`config.mk`:
```
export PLATFORM = ihp-sg13g2
export DESIGN_NAME = ysyx_22040895_fetch_ctrl
export DESIGN_NICKNAME = d
export VERILOG_FILES = /design/src/rtl/ysyx_22040895_fetch_ctrl.sv
export SDC_FILE = /design/constraint.sdc
export NUM_CORES = 1
export LEC_CHECK = 0
export ABC_CLOCK_PERIOD_IN_PS = 2700
export BUFFER_PORTS_ARGS = -buffer_cell sg13g2_buf_2
export CAP_MARGIN = 30
export CELL_PAD_IN_SITES_DETAIL_PLACEMENT = 1
export CELL_PAD_IN_SITES_GLOBAL_PLACEMENT = 2
export CORE_MARGIN = 30
export CORE_UTILIZATION = 36
export CTS_CLUSTER_DIAMETER = 120
export DETAILED_ROUTE_END_ITERATION = 7
export GPL_ROUTABILITY_DRIVEN = 0
export PLACE_DENSITY_LB_ADDON = 0.15
export SLEW_MARGIN = 20
export SYNTH_ARGS = -nofsm -noshare
export SYNTH_HDL_FRONTEND = slang
export SYNTH_SLANG_ARGS = --single-unit
export TNS_END_PERCENT = 100
```
`constraint.sdc`:
```
create_clock -name clk -period 2.7 [get_ports clk]
set_clock_uncertainty 0.05 [all_clocks]
set_input_delay 0.54 -clock clk [delete_from_list [all_inputs] [get_ports clk]]
set_output_delay 0.54 -clock clk [all_outputs]
set_load 0.02 [all_outputs]
```
`src/rtl/ysyx_22040895_fetch_ctrl.sv`:
```
`default_nettype none
// ============================================================================
// Module   : ysyx_22040895_fetch_ctrl
// Purpose  : Instruction-fetch sequencer. Owns the fetch PC, issues one
//            instruction-memory request at a time, waits for the response,
//            and holds the fetched instruction until decode accepts it.
//            Execute-stage redirects take priority; wrong-path responses
//            are dropped.
// Revision : 1.0 - initial release
// ============================================================================
module ysyx_22040895_fetch_ctrl #(
  parameter int                ADDR_W   = 64,
  parameter int                INST_W   = 32,
  parameter logic [ADDR_W-1:0] RESET_PC = 64'h0000_0000_8000_0000
) (
  input  logic              clk,
  input  logic              rst,
  input  logic              redirect_valid_i,
  input  logic [ADDR_W-1:0] redirect_pc_i,
  output logic              imem_req_valid_o,
  output logic [ADDR_W-1:0] imem_req_addr_o,
  input  logic              imem_req_ready_i,
  input  logic              imem_rsp_valid_i,
  input  logic [INST_W-1:0] imem_rsp_data_i,
  output logic              inst_valid_o,
  output logic [INST_W-1:0] inst_o,
  output logic [ADDR_W-1:0] inst_pc_o,
  input  logic              inst_ready_i,
  output logic              misalign_o
);

  typedef enum logic [1:0] {
    S_REQ  = 2'd0,
    S_WAIT = 2'd1,
    S_OUT  = 2'd2
  } state_t;

  localparam logic [ADDR_W-1:0] PC_STEP = ADDR_W'(4);

  state_t              state;
  logic [ADDR_W-1:0]   pc;
  logic [INST_W-1:0]   inst;
  logic [ADDR_W-1:0]   inst_pc;
  logic                drop;
  logic                misalign;

  // A redirect only takes effect when its target is word aligned; a
  // misaligned target is reported and otherwise has no effect.
  logic redir_ok;
  logic redir_bad;
  logic out_state;
  logic inst_fire;

  assign redir_ok  = redirect_valid_i & (redirect_pc_i[1:0] == 2'b00);
  assign redir_bad = redirect_valid_i & (redirect_pc_i[1:0] != 2'b00);
  assign out_state = (state == S_OUT);
  // Any redirect (even a misaligned one) hides the held instruction for the
  // cycle, so decode never consumes it while execute is steering away.
  assign inst_fire = out_state & ~redirect_valid_i & inst_ready_i;

  // Fetch sequencer: state, PC, held instruction, drop flag, misalign pulse.
  always_ff @(posedge clk) begin
    if (rst) begin
      state    <= S_REQ;
      pc       <= RESET_PC;
      drop     <= 1'b0;
      inst     <= '0;
      inst_pc  <= '0;
      misalign <= 1'b0;
    end else begin
      misalign <= redir_bad;
      case (state)
        S_REQ: begin
          if (redir_ok) begin
            pc <= redirect_pc_i;
            // Memory already took the old address this cycle, so its
            // response belongs to the wrong path and must be discarded.
            if (imem_req_ready_i) begin
              drop  <= 1'b1;
              state <= S_WAIT;
            end
          end else if (imem_req_ready_i) begin
            state <= S_WAIT;
          end
        end
        S_WAIT: begin
          if (redir_ok) begin
            pc <= redirect_pc_i;
            if (imem_rsp_valid_i) begin
              // Response consumed here, nothing left in flight to drop.
              drop  <= 1'b0;
              state <= S_REQ;
            end else begin
              drop <= 1'b1;
            end
          end else if (imem_rsp_valid_i) begin
            if (drop) begin
              drop  <= 1'b0;
              state <= S_REQ;
            end else begin
              inst    <= imem_rsp_data_i;
              inst_pc <= pc;
              state   <= S_OUT;
            end
          end
        end
        S_OUT: begin
          if (redir_ok) begin
            pc    <= redirect_pc_i;
            state <= S_REQ;
          end else if (inst_fire) begin
            pc    <= pc + PC_STEP;
            state <= S_REQ;
          end
        end
        default: begin
          state <= S_REQ;
        end
      endcase
    end
  end

  // Every output is forced to zero while reset is held.
  assign imem_req_valid_o = ~rst & (state == S_REQ);
  assign imem_req_addr_o  = rst ? '0 : pc;
  assign inst_valid_o     = ~rst & out_state & ~redirect_valid_i;
  assign inst_o           = rst ? '0 : inst;
  assign inst_pc_o        = rst ? '0 : inst_pc;
  assign misalign_o       = ~rst & misalign;

endmodule
`default_nettype wire

```
Word-level counts from Yosys, hierarchy flattened
Cells that the tools add are included.
{ "totals": {"output_inout_bits": 163, "elab_cells": 58, "inputBits": 102, "register_bits": 164} }
{ "classes": {"n_reduce_logical": 10, "add_sub_neg": 1, "bitwise_logic": 12, "n_eq_ne": 8, "mux": 21} }
{ "ops": {"columns": ["op", "n"], "rows": [
  ["64-bit 2-to-1 mux", 5],
  ["64-bit one-hot mux with 2 select lines", 1],
  ["64-bit by 3-bit adder with 64-bit output, second input constant", 1],
  ["32-bit 2-to-1 mux", 1],
  ["2-bit 2-to-1 mux", 7],
  ["1-bit bitwise AND", 8],
  ["4-bit AND reduction", 2],
  ["2-bit != test, second input constant", 3],
  ["2-bit one-hot mux with 3 select lines", 1],
  ["3-bit AND reduction", 2],
  ["2-bit nonzero test", 3],
  ["1-bit 2-to-1 mux", 5],
  ["2-bit zero test", 2],
  ["1-bit NOT", 4],
  ["3-bit by 2-bit != test with 1-bit output, second input constant", 1],
  ["3-bit != test, second input constant", 1],
  ["2-bit by 1-bit == test with 1-bit output, second input constant", 1],
  ["2-bit == test, second input constant", 1],
  ["2-bit by 1-bit != test with 1-bit output, second input constant", 1],
  ["1-bit one-hot mux with 2 select lines", 1],
  ["2-bit OR reduction", 1]
]} }

Depth between registers and ports, before layout
Gate-level depths: netlist of the first run.
{ "depth": {"depth_word": 6, "depth_mapped": 9, "mapped_depth_nobuf": 6} }

Worst setup path before layout of the first run
Ideal clock, no wire load.
{ "synth_timing": {"path_kind": "input to output", "start": "input port rst", "end": "output port inst_valid_o", "n_path_buf": 3, "t_arrival_ns": 1.243, "path_stages": 4, "setup_slack_ns": 0.867, "path_cell_list": "buf_1 buf_1 buf_1 nor4_1"} }
{ "synth_via": {"elab_chain_cells": 3} }
{ "synth_lines": {"columns": ["element", "line_no", "rtl"], "rows": [
  ["from (decl)", "17", "input logic rst,"],
  ["1-bit NOT", "126", "assign inst_valid_o = ~rst & out_state & ~redirect_valid_i;"],
  ["1-bit bitwise AND (2 in a row)", "126", null],
  ["to (decl)", "25", "output logic inst_valid_o,"]
]} }
No other way between the ends.

Worst setup path in the final report of the first run
{ "layout_timing": {"start": "register pc[21]", "end": "register pc[45]"} }
{ "layout_via": {"elab_chain_cells": 4} }
{ "layout_lines": {"columns": ["element", "line_no", "rtl"], "rows": [
  ["from (decl)", "41", "logic [ADDR_W-1:0] pc;"],
  ["from (signal assigned)", "75", "pc <= redirect_pc_i;"],
  ["from (signal assigned)", "88", "pc <= redirect_pc_i;"],
  ["from (signal assigned)", "109", "pc <= redirect_pc_i;"],
  ["64-bit by 3-bit adder with 64-bit output", "112", "pc <= pc + PC_STEP;"],
  ["64-bit 2-to-1 mux", "111", "end else if (inst_fire) begin"],
  ["64-bit 2-to-1 mux", "108", "if (redir_ok) begin"],
  ["64-bit one-hot mux with 2 select lines", "72", "case (state)"]
]} }
No other way between the ends. The select of a mux whose other input is x is not followed.
A chain may end at the register's enable or synchronous reset.

==> results.py, run 1 <==
metrics = {
    "logic_synthesis": {
        "avgSynthCellArea_um2": 14.4,
        "synth.ff_latch_count": 164,
        "ys_seq_area_share_pct": 46.5,
        "syn-cell-area_mm2": 0.0173,
        "synth_top_area_cell": "dfrbpq_1",
        "synth.distinct_cells": 32,
        "yosysWarningCount": 1,
        "syn_inst": 1203,
        "synthTopCellsByArea": "dfrbpq_1 (47%), o21ai_1 (8.6%), a21oi_1 (7.9%), nor2b_1 (5.3%), nor2_1 (5.0%)",
        "synth_top_area_share_pct": 46.5,
    },
    "critical_path": {
        "rr_endpoint": "pc[45]",
        "cp_cell_sequence": "nand4_1 -> nor4_2 -> and4_1 -> buf_1 -> a21o_1 -> a21oi_1 -> nor3_1",
        "cp.buffers_inverters": 1,
        "crit_path_start_kind": "flop",
        "crit_path_end": "pc[45]",
        "rrSetupSlack_ps": 670,
        "cp.arrival_ps": 2220,
        "cp.depth": 7,
        "reg2reg_from": "pc[21]",
        "cp-startpoint": "pc[21]",
        "cp_data_required_time_ps": 2890,
        "crit_fanout": 8,
        "setup.worst_path.class": "flop to flop",
        "critPathSlowestCell": "nand4_1",
        "cp-end-kind": "flop",
        "critical-path-max-stage-delay_ps": 370,
        "critPathTopFamily": "simple AND/OR/NAND/NOR gates",
        "reg2reg_depth": 7,
    },
    "power_and_ir_drop": {
        "p_per_area_mw_per_mm2": 301,
        "combPwrFrac_pct": 8.9,
        "total_power_mw": 6.78,
        "vdd_drop_max_v": 0.00535,
        "sw_frac_of_total_pct": 19.3,
        "seq_power_share_pct": 52.3,
        "p_int_mw": 5.47,
        "power.switching_mw": 1.31,
        "clkPwrFrac_pct": 38.8,
        "p_leak_nw": 1490,
    },
    "clock_network": {
        "post-cts-setup-buffers": 0,
        "clkSinkCount": 164,
        "htree_levels": 5,
        "worstSkewPairLatency_ps": 380,
        "ctsHoldBuffers": 0,
        "ctsResizeCount": 0,
        "cts.clk_slew.worst_paths_ps": 30,
        "cts_tree": "done",
        "clockBufferDepth": 3,
        "cts_root_buffer": "buf_8",
        "numCtsBuffers": 49,
    },
    "run_status": {
        "status": "finished, violations left",
        "violations": "max-fanout violations",
    },
    "sta": {
        "setup_violations": 0,
        "timing.fmax_mhz": 492,
        "fin_setup_tns_ps": 0,
        "fin_ws_ps": 667,
        "worstMarginPinSlew_ps": 449,
        "drv_fanout": 1,
        "min_period_ps": 2030,
        "fin_crit_sh_pct": 75.3,
        "grt_setup_unrepaired": "no",
        "max-slew-margin-rel_pct": 82.1,
        "hold_viol": 0,
        "drv_slew": 0,
        "hold_ws_ps": 250,
    },
    "layout": {
        "multi_input_area_mm2": 0.00764,
        "layout.cells.non_filler": 1717,
        "fillCellCount": 3388,
        "nets": 1817,
        "diodes": 0,
        "regArea_mm2": 0.00803,
        "area_growth_pct": 30.5,
        "final_layout_size_suffix_gt1_share_pct": 19.5,
    },
    "global_route": {
        "grt_pass1_vias": 10552,
        "grt_max_degree": 17,
        "antenna_found_initial": 0,
        "overflow": 0,
        "grt_usage_pct": 8.88,
        "grt_pass1_wl_um": 78500,
    },
    "route": {
        "vias": 9801,
        "vias_per_cell": 5.71,
        "detail-route-antenna-nets": 0,
        "drt_iter0_markers": 565,
        "first_pass_iters": 4,
        "wl_per_cell_um": 31.3,
        "route.detailed.drc": 0,
        "drt_wl_total_um": 53700,
    },
    "placed_design": {
        "hpwl_um": 44100,
        "placed_cells": 1664,
        "preCtsSetupSlack_ps": 610,
        "numPortBuffers": 264,
    },
    "die": {
        "placementRows": 57,
        "ios": 265,
        "taps": 0,
        "die_x_um": 279,
        "core_area_mm2": 0.0471,
        "die_area_mm2": 0.0779,
        "start_util_pct": 36.7,
        "die_y_um": 279,
    },
    "hold_path": {
        "min_path_cells": 1,
        "hp-class": "flop to flop",
    },
    "flow_run": {
        "max_cap_viol_count": 0,
    },
}
-- through the flow --
step,utilization [%],cell area (um2)
after global placement,44.7,21000
after floorplan,-,18500
after detailed placement,44.7,21000
after global routing,47.9,22500
final,47.9,22500
after CTS,47.9,22500
-- placed cells by master (no fill, tap or decap), types with 3 or more instances in the layout --
cell type  instances
buf_2            270
dfrbpq_1         164
tiehi            164
o21ai_1          163
a21oi_1          150
buf_1            143
nor2_1           118
inv_1            109
nor2b_1          100
nand2_1           51
nor3_1            36
buf_8             36
nand4_1           29
nand3_1           27
a22oi_1           22
nor4_1            18
and3_1            17
a221oi_1          17
a21o_1            16
buf_16            16
or2_1             11
nor4_2             7
and4_1             7
mux2_1             7
and2_1             5
nand2b_1           3
-- cells in the mapped netlist --
cell type,n
nor4_1,18
nor3_1,36
buf_2,10
and3_1,17
nor3_2,2
a221oi_1,17
or2_1,11
tiehi,1
a21o_1,16
or3_1,1
or4_1,2
nor2_2,1
nand2b_1,3
buf_4,3
and4_1,7
nand2_1,51
nand3_1,27
dfrbpq_1,164
o21ai_1,163
inv_1,105
a21oi_1,150
nor2_1,118
and2_1,5
nand4_1,29
mux2_1,7
a22oi_1,22
or2_2,1
buf_1,100
buf_8,7
nor4_2,7
nand3b_1,2
nor2b_1,100
-- power by group through the flow --
| stage | sequential (mW) | combinational (mW) | clock, mW |
|---|---|---|---|
| finish | 3.55 | 0.605 | 2.63 |
| floorplan | 3.54 | 0.378 | 0 |
| global placement | 3.57 | 0.596 | 0 |
| detailed placement | 3.57 | 0.607 | 0 |
| CTS | 3.55 | 0.611 | 2.67 |
| global route | 3.56 | 0.677 | 2.78 |
-- flip-flops by register name, indices dropped and copies added, names as in the netlist --
name / count
inst: 32
misalign: 1
state: 2
pc: 64
drop: 1
inst_pc: 64
-- routing by layer --
layer / routed length, um / vias up / global-route usage (%)
Metal1: - / 5094 / -
Metal3: 24900 / 97 / 14.8
Metal5: 19 / - / 0
Metal4: 459 / 3 / 0
Metal2: 28400 / 4607 / 21.3
-- cells by family after synthesis --
family          Yosys count  synth area share (%)
flops                   164                  46.5
simple gates            438                  23.0
mux                       7                 0.735
compound gates          368                  20.4
other cells               1                0.0420
buf+inv                 225                  9.24
-- final cells by class --
cell class,instances,area share (%)
clock buffer,49,6.67
tie,164,5.28
multi-input combinational,813,33.9
clock inverter,4,0.0966
sequential,164,35.6
inverter,105,2.54
timing repair buffer,418,15.9
-- worst min path at each step --
stage / from / end / slack (ps)
floorplan: state[1] / state[0] / 210
finish: state[1] / state[0] / 250
CTS: imem_rsp_data_i[21] / inst[21] / 240
global route: imem_rsp_data_i[15] / inst[15] / 220
global placement: state[1] / state[0] / 240
detailed placement: pc[1] / pc[1] / 250
Power figures use the tool's default switching activity.
==> run 2, diff against run 1 <==
--- a/config.mk
+++ b/config.mk
@@ -5,13 +5,13 @@
 export SDC_FILE = /design/constraint.sdc
 export NUM_CORES = 1
 export LEC_CHECK = 0
-export ABC_CLOCK_PERIOD_IN_PS = 2700
+export ABC_CLOCK_PERIOD_IN_PS = 2100
 export BUFFER_PORTS_ARGS = -buffer_cell sg13g2_buf_2
 export CAP_MARGIN = 30
 export CELL_PAD_IN_SITES_DETAIL_PLACEMENT = 1
 export CELL_PAD_IN_SITES_GLOBAL_PLACEMENT = 2
 export CORE_MARGIN = 30
-export CORE_UTILIZATION = 36
+export CORE_UTILIZATION = 34
 export CTS_CLUSTER_DIAMETER = 120
 export DETAILED_ROUTE_END_ITERATION = 7
 export GPL_ROUTABILITY_DRIVEN = 0
==> constraint.sdc (replaced) <==
create_clock -name clk -period 2.1 [get_ports clk]
set_clock_uncertainty 0.05 [all_clocks]
set_input_delay 0.42 -clock clk [delete_from_list [all_inputs] [get_ports clk]]
set_output_delay 0.42 -clock clk [all_outputs]
set_load 0.02 [all_outputs]
==> run 2 against run 1 <==
  * The run still ends with max-fanout violations unresolved
  * Critical endpoint is now pc[46]
  * Utilization decreased by 2.8 points
  * Clock power up 29%
  * Sequential power increased by 28%
  * Highest routed layer is now Metal4
  * Wire length is 0.24% higher
  * Global-route usage fell by 0.38 points
  * Count of clock-buffer cells in the layout did not move
==> results.py, run 2 (synthesis results as in run 1) <==
metrics = {
    "run_status": {
        "status": "finished, violations left",
        "violations": "max-fanout violations",
    },
    "route": {
        "wl_per_cell_um": 31.3,
        "detail-route-antenna-nets": 0,
        "drt_wl_total_um": 53900,
        "vias_per_cell": 5.65,
        "first_pass_iters": 4,
        "route.detailed.drc": 0,
        "vias": 9743,
        "drt_iter0_markers": 485,
    },
    "global_route": {
        "grt_use_metal4_pct": 0.0894,
        "antenna_found_initial": 0,
        "grt_pass1_wl_um": 78300,
        "grt_usage_pct": 8.49,
        "use_metal2_pct": 20.3,
        "use_metal3_pct": 14.2,
        "grt_pass1_vias": 10530,
        "grt_max_degree": 17,
        "overflow": 0,
        "top_usage_layer": "Metal2",
    },
    "placed_design": {
        "preCtsSetupSlack_ps": 210,
        "hpwl_um": 44200,
        "numPortBuffers": 264,
    },
    "layout": {
        "mostFrequentLayoutCell": "buf_2",
        "top_regs": "inst_pc x64, pc x64, inst x32",
        "multi_input_area_mm2": 0.00764,
        "final_util_pct": 45.1,
        "final_layout_size_suffix_gt1_share_pct": 20.5,
        "regArea_mm2": 0.00803,
        "final_cell_mix": "buf_2 (287), dfrbpq_1 (164), tiehi (164), o21ai_1 (163), a21oi_1 (150)",
        "area_growth_pct": 31.0,
        "diodes": 0,
        "fillCellCount": 3683,
        "nets": 1823,
    },
    "die": {
        "start_util_pct": 34.4,
        "die_y_um": 285,
        "ios": 265,
        "taps": 0,
        "core_area_mm2": 0.0502,
        "die_area_mm2": 0.0815,
        "placementRows": 59,
        "die_x_um": 285,
    },
    "clock_network": {
        "clockBufferDepth": 3,
        "ctsResizeCount": 0,
        "post-cts-setup-buffers": 0,
        "numCtsBuffers": 49,
        "cts_tree": "done",
        "clkSinkCount": 164,
        "ctsHoldBuffers": 0,
        "htree_levels": 5,
        "cts.clk_slew.worst_paths_ps": 30,
        "cts_root_buffer": "buf_8",
        "worstSkewPairLatency_ps": 380,
    },
    "critical_path": {
        "cp-end-kind": "flop",
        "crit_path_start_kind": "flop",
        "reg2reg_depth": 8,
        "crit_fanout": 8,
        "setup.worst_path.class": "flop to flop",
        "cp_data_required_time_ps": 2290,
        "cp.arrival_ps": 2030,
    },
    "sta": {
        "fin_setup_tns_ps": 0,
        "setup_violations": 0,
        "worstMarginPinSlew_ps": 441,
        "max-slew-margin-rel_pct": 82.4,
        "grt_setup_unrepaired": "no",
        "min_period_ps": 1840,
        "fin_crit_sh_pct": 87.8,
        "drv_slew": 0,
        "drv_fanout": 1,
        "fin_ws_ps": 256,
        "hold_viol": 0,
        "timing.fmax_mhz": 542,
    },
    "power_and_ir_drop": {
        "p_per_area_mw_per_mm2": 385,
        "p_leak_nw": 1670,
        "vdd_drop_max_v": 0.00773,
        "total_power_mw": 8.73,
    },
    "hold_path": {
        "hp-class": "input port to flop",
        "min_path_cells": 3,
    },
    "flow_run": {
        "max_cap_viol_count": 0,
    },
}
run 2: cell types whose count changed in the layout (fill, tap and decap cells not counted), sizes merged:
cell / previous run / this run
buf: 467 / 473
run 2: final cells by class:
type | count | area share (%)
sequential | 164 | 35.5
multi-input combinational | 813 | 33.7
timing repair buffer | 424 | 16.2
clock buffer | 49 | 6.64
tie | 164 | 5.26
inverter | 105 | 2.52
clock inverter | 4 | 0.0962
run 2: stage by stage:
step	cells	hold WS (ps)	area (um2)
3_5_place_dp	1668	240	21100
4_1_cts	1721	126	22600
5_1_grt	1723	79.3	22600
2_1_floorplan	1366	212	18500
6_report	1723	153	22600
3_3_place_gp	1668	242	21100
run 2: path summary, 6_finish.rpt:
check        slack, ps       end                start
min reg2reg        250  state[0]             state[1]
min                150  inst[20]  imem_rsp_data_i[20]
max reg2reg        260    pc[46]                pc[8]
max                260    pc[46]                pc[8]
run 2: power breakdown:
group,switching (mW),total [mW],internal [mW]
combinational,0.484,0.787,0.302
sequential,0.0884,4.56,4.47
clock,1.11,3.38,2.27
run 2: per-layer routing:
metal | up-vias | wire [um]
Metal2 | 4493 | 27900
Metal3 | 137 | 24900
Metal4 | 0 | 991
Metal1 | 5113 | -
Metal5 | - | 0
run 2: critical path, cell delays in order (launching register included):
cell and delay (ps):
dfrbpq_1 210, nand4_1 140, buf_1 150, nor4_2 280, and4_1 350, buf_1 210, a21o_1 150, a21oi_1 60
nor3_1 100
==> run 3, diff against run 2 <==
--- a/config.mk
+++ b/config.mk
@@ -5,13 +5,13 @@
 export SDC_FILE = /design/constraint.sdc
 export NUM_CORES = 1
 export LEC_CHECK = 0
-export ABC_CLOCK_PERIOD_IN_PS = 2100
+export ABC_CLOCK_PERIOD_IN_PS = 1600
 export BUFFER_PORTS_ARGS = -buffer_cell sg13g2_buf_2
 export CAP_MARGIN = 30
 export CELL_PAD_IN_SITES_DETAIL_PLACEMENT = 1
 export CELL_PAD_IN_SITES_GLOBAL_PLACEMENT = 2
 export CORE_MARGIN = 30
-export CORE_UTILIZATION = 34
+export CORE_UTILIZATION = 31
 export CTS_CLUSTER_DIAMETER = 120
 export DETAILED_ROUTE_END_ITERATION = 7
 export GPL_ROUTABILITY_DRIVEN = 0
==> constraint.sdc (replaced) <==
create_clock -name clk -period 1.6 [get_ports clk]
set_clock_uncertainty 0.05 [all_clocks]
set_input_delay 0.32 -clock clk [delete_from_list [all_inputs] [get_ports clk]]
set_output_delay 0.32 -clock clk [all_outputs]
set_load 0.02 [all_outputs]
==> run 3 against run 2 <==
  * The run still ends with max-fanout violations unresolved
  * Total power increased by 33%
  * Cell count increased by 7.0%
  * Maximum frequency increased by 19%
==> results.py, run 3 (synthesis results as in run 1) <==
metrics = {
    "sta": {
        "grt_setup_unrepaired": "yes",
        "hold_viol": 0,
        "fin_crit_sh_pct": 97.1,
        "drv_slew": 0,
        "drv_fanout": 1,
        "worstMarginPinSlew_ps": 267,
        "min_period_ps": 1550,
        "fin_setup_tns_ps": 0,
        "timing.fmax_mhz": 644,
        "setup_violations": 0,
        "max-slew-margin-rel_pct": 89.3,
    },
    "clock_network": {
        "cts.clk_slew.worst_paths_ps": 30,
        "ctsHoldBuffers": 0,
        "numCtsBuffers": 49,
        "htree_levels": 5,
        "clockBufferDepth": 3,
        "cts_tree": "done",
        "worstSkewPairLatency_ps": 380,
        "clkSinkCount": 164,
        "cts_root_buffer": "buf_8",
    },
    "power_and_ir_drop": {
        "seq_power_share_pct": 51.6,
        "vdd_drop_max_v": 0.00719,
        "p_leak_nw": 1900,
        "p_int_mw": 9.33,
        "clkPwrFrac_pct": 38.4,
        "sw_frac_of_total_pct": 19.5,
        "p_per_area_mw_per_mm2": 478,
        "combPwrFrac_pct": 10.0,
        "power.switching_mw": 2.25,
    },
    "die": {
        "placementRows": 62,
        "start_util_pct": 31.3,
        "die_y_um": 296,
        "die_area_mm2": 0.0877,
        "taps": 0,
        "die_x_um": 296,
        "ios": 265,
        "core_area_mm2": 0.0552,
    },
    "run_status": {
        "status": "finished, violations left",
        "violations": "max-fanout violations",
    },
    "layout": {
        "final_layout_size_suffix_gt1_share_pct": 24.8,
        "mostFrequentLayoutCell": "buf_2",
        "nets": 1943,
        "final_cell_mix": "buf_2 (319), buf_1 (178), tiehi (164), o21ai_1 (163), dfrbpq_1 (158)",
        "fillCellCount": 4037,
        "area_growth_pct": 40.2,
        "diodes": 0,
        "top_regs": "inst_pc x64, pc x64, inst x32",
        "layout.cells.non_filler": 1843,
    },
    "placed_design": {
        "placed_cells": 1765,
        "numPortBuffers": 264,
        "hpwl_um": 46500,
    },
    "critical_path": {
        "reg2reg_from": "pc[25]",
        "crit_fanout": 5,
        "crit_path_frequent_cell": "buf_1",
        "crit_path_start_kind": "flop",
        "cp_data_required_time_ps": 1800,
        "critical-path-max-stage-delay_ps": 240,
        "reg2reg_depth": 9,
        "rr_endpoint": "pc[50]",
        "critPathSlowestCell": "and4_2",
        "cp-end-kind": "flop",
        "setup.worst_path.class": "flop to flop",
        "cp.arrival_ps": 1760,
        "rrSetupSlack_ps": 50,
        "cp_cell_sequence": "nand4_1 -> buf_1 -> nor4_2 -> buf_2 -> and4_2 -> buf_1 -> nand3_1 -> mux2_1 -> a21oi_2",
    },
    "route": {
        "vias_per_cell": 5.60,
        "drt_iter0_markers": 469,
        "route.detailed.drc": 0,
        "vias": 10322,
        "detail-route-antenna-nets": 0,
        "drt_wl_total_um": 56600,
        "wl_per_cell_um": 30.7,
        "first_pass_iters": 5,
    },
    "hold_path": {
        "min_path_cells": 3,
        "hp-start": "imem_rsp_data_i[7]",
        "hp-class": "input port to flop",
        "holdPathEnd": "inst[7]",
    },
    "global_route": {
        "grt_usage_pct": 8.23,
        "top_usage_layer": "Metal2",
        "use_metal3_pct": 13.8,
        "overflow": 0,
        "grt_max_degree": 17,
        "antenna_found_initial": 0,
        "grt_pass1_vias": 11117,
        "grt_use_metal4_pct": 0.0240,
        "grt_pass1_wl_um": 83000,
        "use_metal2_pct": 19.7,
    },
    "flow_run": {
        "max_cap_viol_count": 0,
    },
}
[run 3: worst max path at each step]
stage                     startpoint      end
floorplan                     pc[14]   pc[51]
global placement               pc[8]   pc[51]
detailed placement  redirect_pc_i[1]  inst[2]
CTS                           pc[10]   pc[50]
global route                   pc[9]   pc[50]
finish                        pc[25]   pc[50]
[run 3: stage by stage]
step | power, mW | hold WS, ps | worst slack (ps) | utilization, % | area [um2]
final | 11.6 | 56.0 | 46.9 | 43.9 | 24200
after global routing | 12.0 | 12.3 | -55.4 | 43.9 | 24200
after global placement | 7.15 | 236 | 1.42 | 40.4 | 22300
after CTS | 11.7 | 1.04 | 7.85 | 43.3 | 23900
after floorplan | 6.61 | 212 | 136 | - | 18500
after detailed placement | 7.18 | 238 | -111 | 40.4 | 22300
[run 3: power by group through the flow]
| stage | clock network [mW] | registers [mW] | logic, mW |
|---|---|---|---|
| after floorplan | 0 | 5.98 | 0.637 |
| after global placement | 0 | 6.01 | 1.14 |
| after detailed placement | 0 | 6.01 | 1.16 |
| after CTS | 4.52 | 5.97 | 1.17 |
| after global routing | 4.69 | 5.99 | 1.29 |
| final | 4.45 | 5.97 | 1.16 |
[run 3: routing by layer]
| metal | vias to the layer above | wire [um] | share of wire, % |
|---|---|---|---|
| Metal2 | 4815 | 29800 | 53 |
| Metal1 | 5367 | - | - |
| Metal3 | 140 | 26000 | 46 |
| Metal5 | - | 0 | 0 |
| Metal4 | 0 | 768 | 1.4 |
[run 3: final cells by class]
cell class,count,area (um2),share of cell area [%]
clock buffer,49,1500,6.21
clock inverter,4,21.8,0.0899
inverter,105,573,2.37
multi-input combinational,813,7770,32.1
sequential,164,8050,33.2
tie,164,1190,4.91
timing repair buffer,544,5120,21.1
[run 3: what timing repair did]
| action | in CTS | in global routing |
|---|---|---|
| resized for setup | 12 | 32 |
| setup buffers | 3 | 22 |
| pin swaps | 10 | 33 |
| setup endpoints to repair | 12 | 50 |
[run 3: critical path: cells and delay by family (launching register included)]
| family | cells | cell delay, ps |
|---|---|---|
| and+or+nand+nor | 4 | 610 |
| DFF | 1 | 190 |
| AOI/OAI and AO/OA | 1 | 60 |
| muxes | 1 | 150 |
| buffers and inverters | 3 | 350 |
